===== src/rtl/stc0_bridge_pkg.sv =====
// Shared register map and bit positions for the stc0 Wishbone bridge.
package stc0_bridge_pkg;

    // Word register select values (byte address bits [3:2])
    localparam logic [1:0] REG_TXDATA = 2'd0;
    localparam logic [1:0] REG_RXDATA = 2'd1;
    localparam logic [1:0] REG_STATUS = 2'd2;
    localparam logic [1:0] REG_CTRL   = 2'd3;

    // STATUS fields
    localparam int ST_TX_COUNT_LSB = 0;
    localparam int ST_RX_COUNT_LSB = 8;
    localparam int ST_TX_FULL      = 16;
    localparam int ST_RX_EMPTY     = 17;
    localparam int ST_RX_OVERFLOW  = 18;
    localparam int ST_TX_DROP      = 19;

    // CTRL fields
    localparam int CTRL_TX_EN  = 0;
    localparam int CTRL_IRQ_EN = 1;

    // RXDATA marks a valid byte with this bit
    localparam int RXDATA_VLD = 31;

endpackage


===== src/rtl/stc0_sync_fifo.sv =====
// Single-clock FIFO with first-word-fall-through head; push into a full
// FIFO is accepted only when a pop happens in the same cycle.
module stc0_sync_fifo #(
    parameter int WIDTH = 8,
    parameter int DEPTH = 16
) (
    input  logic                     clk,
    input  logic                     rst,
    input  logic                     push,
    input  logic                     pop,
    input  logic [WIDTH-1:0]         din,
    output logic [WIDTH-1:0]         dout,
    output logic                     full,
    output logic                     empty,
    output logic [$clog2(DEPTH):0]   count
);

    localparam int AW = $clog2(DEPTH);
    localparam logic [AW:0] FULL_CNT = (AW+1)'(DEPTH);

    logic [WIDTH-1:0] mem [DEPTH];
    logic [AW-1:0]    wr_ptr;
    logic [AW-1:0]    rd_ptr;
    logic [AW:0]      cnt;
    logic             do_push;
    logic             do_pop;

    assign empty   = (cnt == '0);
    assign full    = (cnt == FULL_CNT);
    assign do_pop  = pop & ~empty;
    assign do_push = push & (~full | do_pop);
    assign dout    = mem[rd_ptr];
    assign count   = cnt;

    // Pointer and occupancy bookkeeping; pointers wrap modulo DEPTH
    always_ff @(posedge clk) begin
        if (rst) begin
            wr_ptr <= '0;
            rd_ptr <= '0;
            cnt    <= '0;
        end else begin
            if (do_push) wr_ptr <= wr_ptr + AW'(1);
            if (do_pop)  rd_ptr <= rd_ptr + AW'(1);
            case ({do_push, do_pop})
                2'b10:   cnt <= cnt + (AW+1)'(1);
                2'b01:   cnt <= cnt - (AW+1)'(1);
                default: cnt <= cnt;
            endcase
        end
    end

    // Storage array; contents need no reset since occupancy gates reads
    always_ff @(posedge clk) begin
        if (do_push) mem[wr_ptr] <= din;
    end

endmodule


===== src/rtl/stc0_wb_bridge.sv =====
// Wishbone slave bridging SoC register accesses to the stc0_core byte
// streams: TX FIFO drains onto ID/IValid, RX FIFO captures ED/EValid.
module stc0_wb_bridge #(
    parameter logic [31:0] BASE_ADDR = 32'h3000_0000,
    parameter int          TX_DEPTH  = 16,
    parameter int          RX_DEPTH  = 16
) (
    input  logic        wb_clk_i,
    input  logic        wb_rst_i,
    input  logic        wbs_stb_i,
    input  logic        wbs_cyc_i,
    input  logic        wbs_we_i,
    input  logic [3:0]  wbs_sel_i,
    input  logic [31:0] wbs_dat_i,
    input  logic [31:0] wbs_adr_i,
    output logic        wbs_ack_o,
    output logic [31:0] wbs_dat_o,
    output logic [7:0]  ID,
    output logic        IValid,
    input  logic [7:0]  ED,
    input  logic        EValid,
    output logic        irq
);

    import stc0_bridge_pkg::*;

    logic        accept;
    logic        hit;
    logic [1:0]  reg_sel;
    logic        wr_acc;
    logic        rd_acc;
    logic [31:0] rdata;

    logic        tx_en;
    logic        irq_en;
    logic        rx_overflow;
    logic        tx_drop;

    logic        tx_push;
    logic        tx_pop;
    logic [7:0]  tx_dout;
    logic        tx_full;
    logic        tx_empty;
    logic [$clog2(TX_DEPTH):0] tx_count;

    logic        rx_pop;
    logic [7:0]  rx_dout;
    logic        rx_full;
    logic        rx_empty;
    logic [$clog2(RX_DEPTH):0] rx_count;

    logic        ovf_set;
    logic        ovf_clr;
    logic        drop_set;
    logic        drop_clr;
    logic        ctrl_wr;

    assign accept  = wbs_stb_i & wbs_cyc_i & ~wbs_ack_o;
    assign hit     = (wbs_adr_i[31:4] == BASE_ADDR[31:4]);
    assign reg_sel = wbs_adr_i[3:2];
    assign wr_acc  = accept & hit & wbs_we_i;
    assign rd_acc  = accept & hit & ~wbs_we_i;

    assign tx_push  = wr_acc & (reg_sel == REG_TXDATA) & wbs_sel_i[0];
    assign tx_pop   = tx_en & ~tx_empty;
    assign rx_pop   = rd_acc & (reg_sel == REG_RXDATA) & ~rx_empty;
    assign ctrl_wr  = wr_acc & (reg_sel == REG_CTRL) & wbs_sel_i[0];

    // A push into a full FIFO survives only if the same cycle frees a slot
    assign drop_set = tx_push & tx_full & ~tx_pop;
    assign ovf_set  = EValid & rx_full & ~rx_pop;
    assign drop_clr = wr_acc & (reg_sel == REG_STATUS) & wbs_sel_i[2] & wbs_dat_i[ST_TX_DROP];
    assign ovf_clr  = wr_acc & (reg_sel == REG_STATUS) & wbs_sel_i[2] & wbs_dat_i[ST_RX_OVERFLOW];

    stc0_sync_fifo #(.WIDTH(8), .DEPTH(TX_DEPTH)) u_tx_fifo (
        .clk   (wb_clk_i),
        .rst   (wb_rst_i),
        .push  (tx_push),
        .pop   (tx_pop),
        .din   (wbs_dat_i[7:0]),
        .dout  (tx_dout),
        .full  (tx_full),
        .empty (tx_empty),
        .count (tx_count)
    );

    stc0_sync_fifo #(.WIDTH(8), .DEPTH(RX_DEPTH)) u_rx_fifo (
        .clk   (wb_clk_i),
        .rst   (wb_rst_i),
        .push  (EValid),
        .pop   (rx_pop),
        .din   (ED),
        .dout  (rx_dout),
        .full  (rx_full),
        .empty (rx_empty),
        .count (rx_count)
    );

    // Read mux; misses and write-only registers return zero
    always_comb begin
        rdata = '0;
        if (hit) begin
            case (reg_sel)
                REG_RXDATA: begin
                    if (!rx_empty) begin
                        rdata[RXDATA_VLD] = 1'b1;
                        rdata[7:0]        = rx_dout;
                    end
                end
                REG_STATUS: begin
                    rdata[ST_TX_COUNT_LSB +: 8] = 8'(tx_count);
                    rdata[ST_RX_COUNT_LSB +: 8] = 8'(rx_count);
                    rdata[ST_TX_FULL]           = tx_full;
                    rdata[ST_RX_EMPTY]          = rx_empty;
                    rdata[ST_RX_OVERFLOW]       = rx_overflow;
                    rdata[ST_TX_DROP]           = tx_drop;
                end
                REG_CTRL: begin
                    rdata[CTRL_TX_EN]  = tx_en;
                    rdata[CTRL_IRQ_EN] = irq_en;
                end
                default: rdata = '0;
            endcase
        end
    end

    // Single-cycle ack with read data presented only during the ack cycle
    always_ff @(posedge wb_clk_i) begin
        if (wb_rst_i) begin
            wbs_ack_o <= 1'b0;
            wbs_dat_o <= '0;
        end else begin
            wbs_ack_o <= accept;
            wbs_dat_o <= (accept & ~wbs_we_i) ? rdata : '0;
        end
    end

    // Control bits and sticky flags; a set in the same cycle as a clear wins
    always_ff @(posedge wb_clk_i) begin
        if (wb_rst_i) begin
            tx_en       <= 1'b0;
            irq_en      <= 1'b0;
            rx_overflow <= 1'b0;
            tx_drop     <= 1'b0;
        end else begin
            if (ctrl_wr) begin
                tx_en  <= wbs_dat_i[CTRL_TX_EN];
                irq_en <= wbs_dat_i[CTRL_IRQ_EN];
            end
            rx_overflow <= ovf_set  | (rx_overflow & ~ovf_clr);
            tx_drop     <= drop_set | (tx_drop & ~drop_clr);
        end
    end

    // Ingress output register: one byte per IValid cycle, ID holds when idle
    always_ff @(posedge wb_clk_i) begin
        if (wb_rst_i) begin
            IValid <= 1'b0;
            ID     <= '0;
        end else begin
            IValid <= tx_pop;
            if (tx_pop) ID <= tx_dout;
        end
    end

    // Registered level interrupt
    always_ff @(posedge wb_clk_i) begin
        if (wb_rst_i) irq <= 1'b0;
        else          irq <= irq_en & (~rx_empty | rx_overflow | tx_drop);
    end

endmodule


===== config.mk =====
export PLATFORM = asap7
export DESIGN_NAME = stc0_wb_bridge
export DESIGN_NICKNAME = d
export VERILOG_FILES = /design/src/rtl/stc0_bridge_pkg.sv /design/src/rtl/stc0_sync_fifo.sv /design/src/rtl/stc0_wb_bridge.sv
export SDC_FILE = /design/constraint.sdc
export NUM_CORES = 1
export LEC_CHECK = 0
export BUFFER_PORTS_ARGS = -buffer_cell BUFx2_ASAP7_75t_R
export CAP_MARGIN = 20
export CORE_MARGIN = 1
export CORE_UTILIZATION = 55
export CORNER = BC
export CTS_BUF_LIST = BUFx4_ASAP7_75t_R BUFx8_ASAP7_75t_R BUFx16f_ASAP7_75t_R
export DETAILED_ROUTE_END_ITERATION = 10
export PLACE_DENSITY = 0.76
export SKIP_LAST_GASP = 1
export SLEW_MARGIN = 20
export SYNTH_ARGS = -nofsm -noshare
export SYNTH_HDL_FRONTEND = slang
export SYNTH_SLANG_ARGS = --single-unit

===== constraint.sdc =====
# times in ps, capacitances in fF
create_clock -name wb_clk_i -period 870 [get_ports wb_clk_i]
set_clock_uncertainty 5 [all_clocks]
set_input_delay 87 -clock wb_clk_i [delete_from_list [all_inputs] [get_ports wb_clk_i]]
set_output_delay 87 -clock wb_clk_i [all_outputs]
set_load 0.5 [all_outputs]

==> impl_metrics.yaml, run 1 <==
place:
  dp_hpwl_um: 2602
  routabilityCongestion: 0.5416
  post_dp_cell_area_um2: 221.5
  portBuffers: 84
cts:
  cts_htree_levels: 2
  cts_root_buf: "BUFx4"
  cts_made_buffers: 38
  cts_tree: "built"
  clock_sinks: 319
  cts.reportedPaths.clkPinSlew_ps: 12
  cts_hold_buf: 0
  cts_resized: 0
  clk_latency_ps: 74
  cts_buffer_depth: 3
  postCtsSetupRepairBufs: 0
power_and_ir_drop:
  powerDensity_mw_per_mm2: 5119
  power_uw: 1182
  power.leakage_uw: 0.1618
  peakVddDrop_uv: 2152
floorplan:
  die_w_um: 22.24
  rows: 74
  die_area_um2: 494.6
  initial_utilization: 0.5584
  io_pins: 125
  die_y_um: 22.24
  core_um2: 403.5
route:
  dr.pass1.iters: 4
  dr_total_vias: 14951
  wirelength_um: 4179
  vias_per_cell: 7.707
  drtIter0Drc: 301
  wire_per_inst_um: 2.154
  drc: 0
  ant_nets: 0
cells_and_area:
  syn2layout_area_growth_pct: 2.465
  drive_gt1_frac: 0.3337
  layout_common_cells: "NAND2x1 (378), DFFHQNx1 (317), OA21x2 (267), INVx1 (192), OA211x2 (141)"
  final_common_cell: "NAND2x1"
  insertedDiodeCount: 0
  postLayoutCellArea_um2: 230.9
  nets: 1856
  fill_cells: 2034
critical_path:
  critPathLaunch: "u_tx_fifo.rd_ptr[1]$_SDFFE_PP0P_"
  r2r_end: "ID[2]$_SDFFE_PP0P_"
  critPathTopFamily: "buffers and inverters"
  ff2ff_setup_slack_ps: 479
  critPathSlowestCell: "INVx1"
  cp_num_buf_inv: 1
  start_kind: "register"
  worstReg2RegStart: "u_tx_fifo.rd_ptr[1]$_SDFFE_PP0P_"
  worstSetupEndpointType: "register"
  crit_type: "reg -> reg"
  cp_slowest_stage_delay_ps: 107
  worstPathRequired_ps: 936
  cp.arrival_ps: 457
  crit_fanout: 34
  path_cells: "INVx1 -> OA211x2 -> OR3x1 -> AND3x1 -> OR3x1 -> OA211x2"
  reg2regPathDepth: 6
global_route:
  grt_max_degree: 68
  first_global_vias: 13263
  globalRouteOverflowTotal: 0
  grt_pass1_wl_um: 6605
  grt.total_usage: 0.09969
synth:
  yosysWarnings: 1
  synth_simple_gate_area_frac: 0.2627
  synth_compound_gate_area_share: 0.2132
  syn_area_per_cell_um2: 0.1255
  synth-seq-area-share: 0.4128
  ys_types: 32
  netlist_area_um2: 225.3
  ys.flop_type: "DFFHQNx1"
  async_flop_share: 0
  synth_seq_cells: 319
  synth_comb_area_leader: "simple AND/OR/NAND/NOR gates"
  synth-adder-area-share: 0.002718
  synthCells: 1795
  synthXorXnorAreaFrac: 0.004271
worst_hold_path:
  worstHoldStart: "wb_rst_i"
  hold_path_class: "in -> reg"
  hold_path_depth: 2
  hold_end: "tx_drop$_SDFF_PP0_"
sta:
  max_freq_mhz: 2557
  rsz0062_at_grt: "no"
  post-route-min-period_ps: 391.0
  finalSetupTns_ps: 0
  hold_violations: 0
  hold_ws_ps: 27.18
  setup_viol: 0
  tightest_slew_ps: 205.8
  drv_slew: 0
  min_period_over_period: 0.4495
  relSlewSlack: 0.3569
status:
  outcome: "finished clean"
run:
  drv_cap: 0
-- final cells by class --
| cell class | instances | area, um2 | area share |
|---|---|---|---|
| Inverter | 192 | 8.398 | 0.03638 |
| Tap cell | 148 | 4.316 | 0.01869 |
| Sequential cell | 319 | 93.08 | 0.4032 |
| Clock inverter | 2 | 0.1312 | 0.0005684 |
| Clock buffer | 59 | 9.229 | 0.03997 |
| Tie cell | 14 | 0.6124 | 0.002652 |
| Timing Repair Buffer | 86 | 6.299 | 0.02728 |
| Multi-Input combinational cell | 1120 | 108.8 | 0.4713 |
-- cells in the mapped netlist, drive strengths merged (9+ instances only) --
| cell type | n | area share |
|---|---|---|
| AND3 | 64 | 0.025 |
| NAND2 | 378 | 0.15 |
| OR3 | 122 | 0.048 |
| OA21 | 267 | 0.12 |
| NOR2 | 10 | 0.0044 |
| AND4 | 9 | 0.0041 |
| INV | 192 | 0.037 |
| OA211 | 141 | 0.073 |
| AND2 | 19 | 0.0074 |
| OR2 | 10 | 0.0039 |
| DFFHQN | 319 | 0.41 |
| OR4 | 27 | 0.012 |
| AO21 | 31 | 0.012 |
| BUF | 163 | 0.067 |
| AOI21 | 9 | 0.0047 |
-- routing by layer --
metal | global-route usage | vias to the layer above | routed length [um]
M2 | 0.2385 | 8184 | 1674
M3 | 0.2001 | 752 | 2018
M1 | - | 5873 | -
M5 | 0.02412 | 0 | 134
M7 | 0 | - | 0
M4 | 0.02277 | 142 | 352
M6 | 0 | 0 | 0
-- worst max-delay path by stage --
stage | endpoint | slack, ps | cells past startpoint
5_1_grt | ID[1]$_SDFFE_PP0P_ | 467 | 6
3_5_place_dp | ID[0]$_SDFFE_PP0P_ | 482 | 6
4_1_cts | ID[0]$_SDFFE_PP0P_ | 488 | 6
3_3_place_gp | ID[0]$_SDFFE_PP0P_ | 483 | 6
2_1_floorplan | u_rx_fifo.count[3]$_SDFFE_PP0P_ | 512 | 11
6_report | ID[2]$_SDFFE_PP0P_ | 479 | 6
-- worst reg2reg max path, stage delays in order, from the launching register on --
cell	delay [ps]
DFFHQNx1	105
INVx1	111
OA211x2	79
OR3x1	23
AND3x1	15
OR3x1	24
OA211x2	27
-- registers in the layout (all words and copies together) (netlist names), named ones only --
register / count
u_rx_fifo.count: 5
irq: 1
u_tx_fifo.mem: 128
u_rx_fifo.rd_ptr: 4
wbs_dat_o: 18
ID: 8
irq_en: 1
u_tx_fifo.count: 5
u_rx_fifo.wr_ptr: 4
u_tx_fifo.wr_ptr: 4
rx_overflow: 1
IValid: 1
u_tx_fifo.rd_ptr: 4
wbs_ack_o: 1
tx_drop: 1
tx_en: 1
u_rx_fifo.mem: 128
-- where the power goes --
part | leakage (uW) | internal (uW) | switching, uW | total, uW
Combinational | 0.110 | 59.9 | 44.3 | 104
Clock | 0.00794 | 268 | 193 | 462
Sequential | 0.0439 | 598 | 18.3 | 616
Total | 0.162 | 926 | 256 | 1180
-- kinds of logic after synthesis --
logic type               count (synthesis)
buffers and inverters                  355
other                                    1
flip-flops                             319
XOR/XNOR                                 6
AND/OR/NAND/NOR                        658
AO/OA/AOI/OAI                          453
adder cells (fa/ha/maj)                  3
-- stage by stage --
| step | utilization | cells | setup slack (ps) |
|---|---|---|---|
| floorplan | - | 1808 | 512.1 |
| global placement | 0.5490 | 1879 | 482.8 |
| detailed placement | 0.5490 | 1879 | 481.6 |
| CTS | 0.5722 | 1940 | 487.9 |
| global route | 0.5722 | 1940 | 467.0 |
| finish | 0.5722 | 1940 | 479.0 |
Note: power is estimated with default switching activity, not from simulation.
==> run 2: changes to the inputs <==
--- a/config.mk
+++ b/config.mk
@@ -5,6 +5,7 @@
 export SDC_FILE = /design/constraint.sdc
 export NUM_CORES = 1
 export LEC_CHECK = 0
+export ABC_AREA = 1
 export BUFFER_PORTS_ARGS = -buffer_cell BUFx2_ASAP7_75t_R
 export CAP_MARGIN = 20
 export CORE_MARGIN = 1
@@ -12,7 +13,7 @@
 export CORNER = BC
 export CTS_BUF_LIST = BUFx4_ASAP7_75t_R BUFx8_ASAP7_75t_R BUFx16f_ASAP7_75t_R
 export DETAILED_ROUTE_END_ITERATION = 10
-export PLACE_DENSITY = 0.76
+export PLACE_DENSITY = 0.78
 export SKIP_LAST_GASP = 1
 export SLEW_MARGIN = 20
 export SYNTH_ARGS = -nofsm -noshare
==> constraint.sdc (replaced) <==
# times in ps, capacitances in fF
create_clock -name wb_clk_i -period 356 [get_ports wb_clk_i]
set_clock_uncertainty 5 [all_clocks]
set_input_delay 35.6 -clock wb_clk_i [delete_from_list [all_inputs] [get_ports wb_clk_i]]
set_output_delay 35.6 -clock wb_clk_i [all_outputs]
set_load 0.5 [all_outputs]
==> run 2 against run 1 <==
Against the previous run: power is 130% higher; wire length is 20% higher; final cell count is 16% higher; sequential cell count stayed put; sequential power is 140% higher; via count is 14% higher; count of clock-buffer cells in the layout is 36 lower; first-iteration DRC count is 35% higher; register-to-register slack worse by 420 ps; largest cell class unchanged.
==> impl_metrics.yaml, run 2 <==
status:
  outcome: "finished clean"
floorplan:
  die_y_um: 23.47
  initial_utilization: 0.5545
  rows: 79
  die_area_um2: 550.9
  die_w_um: 23.47
  core_um2: 457.3
  io_pins: 125
synth:
  synthTopCellsByArea: "DFFHQNx1 (37%), AO21x1 (11%), OAI21x1 (9.3%), NAND2x1 (9.2%), NAND3x1 (7.9%)"
  syn_area_per_cell_um2: 0.1236
  synthCells: 2051
  ys_types: 40
  synthTopCellsByCount: "AO21x1 (325), DFFHQNx1 (319), INVx1 (297)"
  async_flop_share: 0
  synth_seq_cells: 319
  yosysWarnings: 1
  yosys.area.top_type: "DFFHQNx1"
  synth_top_area_share: 0.3668
  post-synth-top-count-cell: "AO21x1"
  ys.flop_type: "DFFHQNx1"
  synth-seq-area-share: 0.3668
  netlist_area_um2: 253.6
route:
  dr.pass1.iters: 4
  wirelength_um: 5000
  ant_nets: 0
  drtIter0Drc: 406
  dr_total_vias: 17115
  wire_per_inst_um: 2.229
  drc: 0
  vias_per_cell: 7.630
cts:
  clk_latency_ps: 70
  cts_hold_buf: 24
  clock_sinks: 319
  cts_resized: 0
  cts.reportedPaths.clkPinSlew_ps: 19
  cts_made_buffers: 18
  cts_root_buf: "BUFx8"
  cts_htree_levels: 1
  postCtsSetupRepairBufs: 0
  cts_tree: "built"
  cts_buffer_depth: 3
cells_and_area:
  fill_cells: 2220
  layout_common_cells: "AO21x1 (325), DFFHQNx1 (319), INVx1 (297), NAND2x1 (268), OAI21x1 (202)"
  top_regs: "u_rx_fifo.mem: 128 flops, u_tx_fifo.mem: 128 flops, wbs_dat_o: 18 flops"
  drive_gt1_frac: 0.1463
  syn2layout_area_growth_pct: 4.393
  nets: 2158
  post-route-util: 0.5789
  postLayoutCellArea_um2: 264.7
  final_common_cell: "AO21x1"
  insertedDiodeCount: 0
place:
  post_dp_cell_area_um2: 255.6
  routabilityCongestion: 0.5834
  place_ws_ps: 38.53
  dp_hpwl_um: 3394
  portBuffers: 84
critical_path:
  cp_slowest_stage_delay_ps: 59
  critPathMostFrequentCell: "NAND2x1"
  critPathSlowestCell: "NAND2x1"
  path_cells: "INVx1 -> NOR2x1 -> AND2x2 -> AND3x2 -> INVx2 -> NAND2x1 -> NOR2x2 -> NAND2x1 -> NAND2x1 -> OAI21x1"
  worstPathRequired_ps: 404
  worstSetupEndpointType: "register"
  crit_fanout: 12
  cp.arrival_ps: 345
  start_kind: "register"
  crit_type: "reg -> reg"
sta:
  max_freq_mhz: 3370
  drv_slew: 0
  tightest_slew_ps: 157.4
  hold_violations: 0
  min_period_over_period: 0.8336
  finalSetupTns_ps: 0
  rsz0062_at_grt: "no"
  post-route-min-period_ps: 296.8
  relSlewSlack: 0.5082
  finalWorstSetupSlack_ps: 59.22
  setup_viol: 0
global_route:
  grtUsagem2: 0.2617
  first_global_vias: 15736
  m3_usage: 0.2214
  globalRouteOverflowTotal: 0
  grt.total_usage: 0.1072
  busiest_layer: "M2"
  grt_max_degree: 65
  m4_usage: 0.01938
  grt_pass1_wl_um: 7872
run:
  drv_cap: 0
power_and_ir_drop:
  sequentialPowerShare: 0.530
  power.leakage_uw: 0.1727
  pwr-share-comb: 0.101
  p_sw_uw: 698.4
  peakVddDrop_uv: 8483
  powerDensity_mw_per_mm2: 10400
  p_clk_frac: 0.369
  internal-power_uw: 2054
  switching_share: 0.2538
worst_hold_path:
  hold_path_class: "in -> reg"
-- run 2: cells by family after synthesis --
group | synth area share
AOI/OAI and AO/OA | 0.2650
adders and majority gates | 0.002415
xor gates and xnor gates | 0.001897
other | 0.0001725
DFF | 0.3668
buffers and inverters | 0.1047
and+or+nand+nor | 0.2590
-- run 2: per-stage QoR --
stage / hold slack (ps) / cells / power, uW
detailed placement: 36.40 / 2187 / 1778
floorplan: 33.80 / 2064 / 1748
finish: 1.271 / 2243 / 2752
CTS: 0.8961 / 2243 / 2758
global placement: 35.80 / 2187 / 1774
global route: 0.6394 / 2243 / 2807
-- run 2: power by group through the flow --
stage | Sequential [uW] | Clock (uW) | Combinational, uW
after floorplan | 1500 | 0 | 244
after global placement | 1510 | 0 | 267
after detailed placement | 1510 | 0 | 271
after CTS | 1460 | 1020 | 278
after global routing | 1460 | 1060 | 291
final | 1460 | 1020 | 277
-- run 2: final timing paths --
check                              startpoint  cells past startpoint  slack, ps                             end
max reg2reg   u_tx_fifo.count[2]$_SDFFE_PP0P_                     10         59  u_tx_fifo.mem[10][5]$_DFFE_PP_
max           u_tx_fifo.count[2]$_SDFFE_PP0P_                     10         59  u_tx_fifo.mem[10][5]$_DFFE_PP_
min                              wbs_dat_i[2]                      5          1   u_tx_fifo.mem[3][2]$_DFFE_PP_
min reg2reg  u_rx_fifo.rd_ptr[2]$_SDFFE_PP0P_                      1         36                        register
-- run 2: layer usage --
| metal | vias up | routed length [um] |
|---|---|---|
| M7 | - | 0 |
| M6 | 0 | 0 |
| M5 | 2 | 124 |
| M4 | 102 | 572 |
| M3 | 1062 | 2444 |
| M2 | 9260 | 1857 |
| M1 | 6689 | - |
-- run 2: worst max-delay path: cells and delay by family (launching register included) --
kind | cells | cell delay [ps]
buffers and inverters | 2 | 32
AND/OR/NAND/NOR | 7 | 187
flip-flops | 1 | 46
AO/OA/AOI/OAI | 1 | 8
-- run 2: layout make-up --
type                    instances  area [um2]  area share
inverters                     304       13.49     0.05095
clock inverters                 9      0.9040    0.003415
repair buffers                148       11.66     0.04406
tie cells                      14      0.6124    0.002313
multi-input cells            1268       134.0      0.5062
flip-flops and latches        319       93.02      0.3514
clock buffers                  23       6.430     0.02429
well taps                     158       4.607     0.01740
==> run 3: changes to the inputs <==
==> constraint.sdc (replaced) <==
# times in ps, capacitances in fF
create_clock -name wb_clk_i -period 245 [get_ports wb_clk_i]
set_clock_uncertainty 5 [all_clocks]
set_input_delay 24.5 -clock wb_clk_i [delete_from_list [all_inputs] [get_ports wb_clk_i]]
set_output_delay 24.5 -clock wb_clk_i [all_outputs]
set_load 0.5 [all_outputs]
==> run 3 against run 2 <==
Against the previous run: register-to-register slack got worse by 58 ps; non-clock buffer count rose by 119; first-iteration DRC count rose by 3.0%; die area did not move; sequential power rose by 45%; count of clock-buffer cells in the layout rose by 6; clock power rose by 52%; global-route usage rose by 0.43 points; sequential cell count did not move; critical endpoint is now u_rx_fifo.mem[1][0]$_DFFE_PP_.
==> impl_metrics.yaml, run 3 (synthesized netlist as in run 2, its figures left out) <==
status:
  outcome: "finished clean"
cts:
  cts.reportedPaths.clkPinSlew_ps: 15
  clk_latency_ps: 69
  cts_root_buf: "BUFx8"
  cts_htree_levels: 1
  cts_made_buffers: 18
  cts_buffer_depth: 3
  clock_sinks: 319
  cts_tree: "built"
sta:
  tightest_slew_ps: 111.8
  drv_slew: 0
  max_freq_mhz: 4096
  post-route-min-period_ps: 244.2
  rsz0062_at_grt: "yes"
  relSlewSlack: 0.6507
  hold_ws_ps: 0.8399
  min_period_over_period: 0.9965
  setup_viol: 0
  hold_violations: 0
power_and_ir_drop:
  switching_share: 0.2460
  peakVddDrop_uv: 12560
  p_sw_uw: 1010
  powerDensity_mw_per_mm2: 14790
  power_uw: 4106
  power.leakage_uw: 0.1893
  p_clk_frac: 0.377
  sequentialPowerShare: 0.517
  internal-power_uw: 3096
  pwr-share-comb: 0.106
floorplan:
  die_area_um2: 550.9
  die_w_um: 23.47
  initial_utilization: 0.5545
  io_pins: 125
  rows: 79
  die_y_um: 23.47
  core_um2: 457.3
cells_and_area:
  final_common_cell: "AO21x1"
  post-route-util: 0.6071
  syn2layout_area_growth_pct: 9.487
  fill_cells: 2251
  postLayoutCellArea_um2: 277.6
  drive_gt1_frac: 0.1960
  nets: 2277
  layout_common_cells: "AO21x1 (324), DFFHQNx1 (319), INVx1 (296), NAND2x1 (267), OAI21x1 (202)"
  top_regs: "u_rx_fifo.mem: 128 flops, u_tx_fifo.mem: 128 flops, wbs_dat_o: 18 flops"
  insertedDiodeCount: 0
route:
  wirelength_um: 5215
  drtIter0Drc: 418
  dr_total_vias: 17693
  dr.pass1.iters: 4
  drc: 0
  ant_nets: 0
  wire_per_inst_um: 2.208
  vias_per_cell: 7.491
critical_path:
  worstPathRequired_ps: 295
  crit_fanout: 8
  cp.arrival_ps: 294
  crit_type: "reg -> reg"
  start_kind: "register"
  worstSetupEndpointType: "register"
global_route:
  first_global_vias: 16211
  grt_pass1_wl_um: 8166
  globalRouteOverflowTotal: 0
  grt_max_degree: 65
  grt.total_usage: 0.1114
worst_hold_path:
  hold_path_class: "in -> reg"
run:
  drv_cap: 0
place:
  portBuffers: 84
  dp_hpwl_um: 3581
  post_dp_cell_area_um2: 264.1
  routabilityCongestion: 0.5841
[run 3: repair_timing]
action,4_1_cts,5_1_grt
endpoints found under the hold margin,49,1
pin swaps,0,17
hold buffers,51,1
resized for setup,4,16
setup buffers,0,12
setup endpoints to repair,44,100
[run 3: routing by layer]
layer	share of wire	routed length [um]	track usage	up-vias
M7	0	0	0	-
M6	0	0	0	0
M5	0.021	108	0.01749	0
M4	0.11	560	0.02586	105
M3	0.49	2577	0.2304	1022
M2	0.38	1968	0.2674	9639
M1	-	-	-	6927
[run 3: critical path, stage by stage (launching register included)]
cell and delay (ps):
DFFHQNx1 41, AND4x2 31, AOI21x1 14, NAND3x2 17, BUFx6f 16, NAND2x2 11
AND3x4 28, BUFx12f 16, NAND2x2 23, NAND2x1 12, NAND2x1 10
[run 3: power groups by stage]
stage / Sequential, uW / Combinational [uW] / Clock (uW)
CTS: 2120 / 431 / 1560
detailed placement: 2190 / 415 / 0
global placement: 2190 / 411 / 0
floorplan: 2190 / 355 / 0
global route: 2120 / 455 / 1610
finish: 2120 / 435 / 1550
[run 3: area by class of cell]
type / count / area, um2 / share of cell area
multi-input cells: 1268 / 134.6 / 0.4848
flip-flops and latches: 319 / 93.02 / 0.3350
repair buffers: 267 / 23.62 / 0.08508
inverters: 304 / 13.56 / 0.04884
clock buffers: 29 / 7.407 / 0.02668
well taps: 158 / 4.607 / 0.01659
tie cells: 14 / 0.6124 / 0.002206
clock inverters: 3 / 0.2187 / 0.0007877
[run 3: final timing paths]
| check | startpoint | end | slack (ps) | cells after the start |
|---|---|---|---|---|
| max | u_rx_fifo.count[3]$_SDFFE_PP0P_ | u_rx_fifo.mem[1][0]$_DFFE_PP_ | 0.8 | 10 |
| min | ED[7] | u_rx_fifo.mem[11][7]$_DFFE_PP_ | 0.8 | 3 |
| max reg2reg | u_rx_fifo.count[3]$_SDFFE_PP0P_ | u_rx_fifo.mem[1][0]$_DFFE_PP_ | 0.8 | 10 |
| min reg2reg | u_rx_fifo.rd_ptr[2]$_SDFFE_PP0P_ | register | 36 | 1 |
[run 3: through the flow]
| step | setup slack [ps] | TNS [ps] | instances |
|---|---|---|---|
| after floorplan | -25.22 | -52.51 | 2064 |
| after global placement | -16.92 | -845.2 | 2266 |
| after detailed placement | -16.56 | -911.2 | 2266 |
| after CTS | -5.152 | -6.073 | 2349 |
| after global routing | -5.339 | -29.54 | 2362 |
| final | 0.8500 | 0 | 2362 |
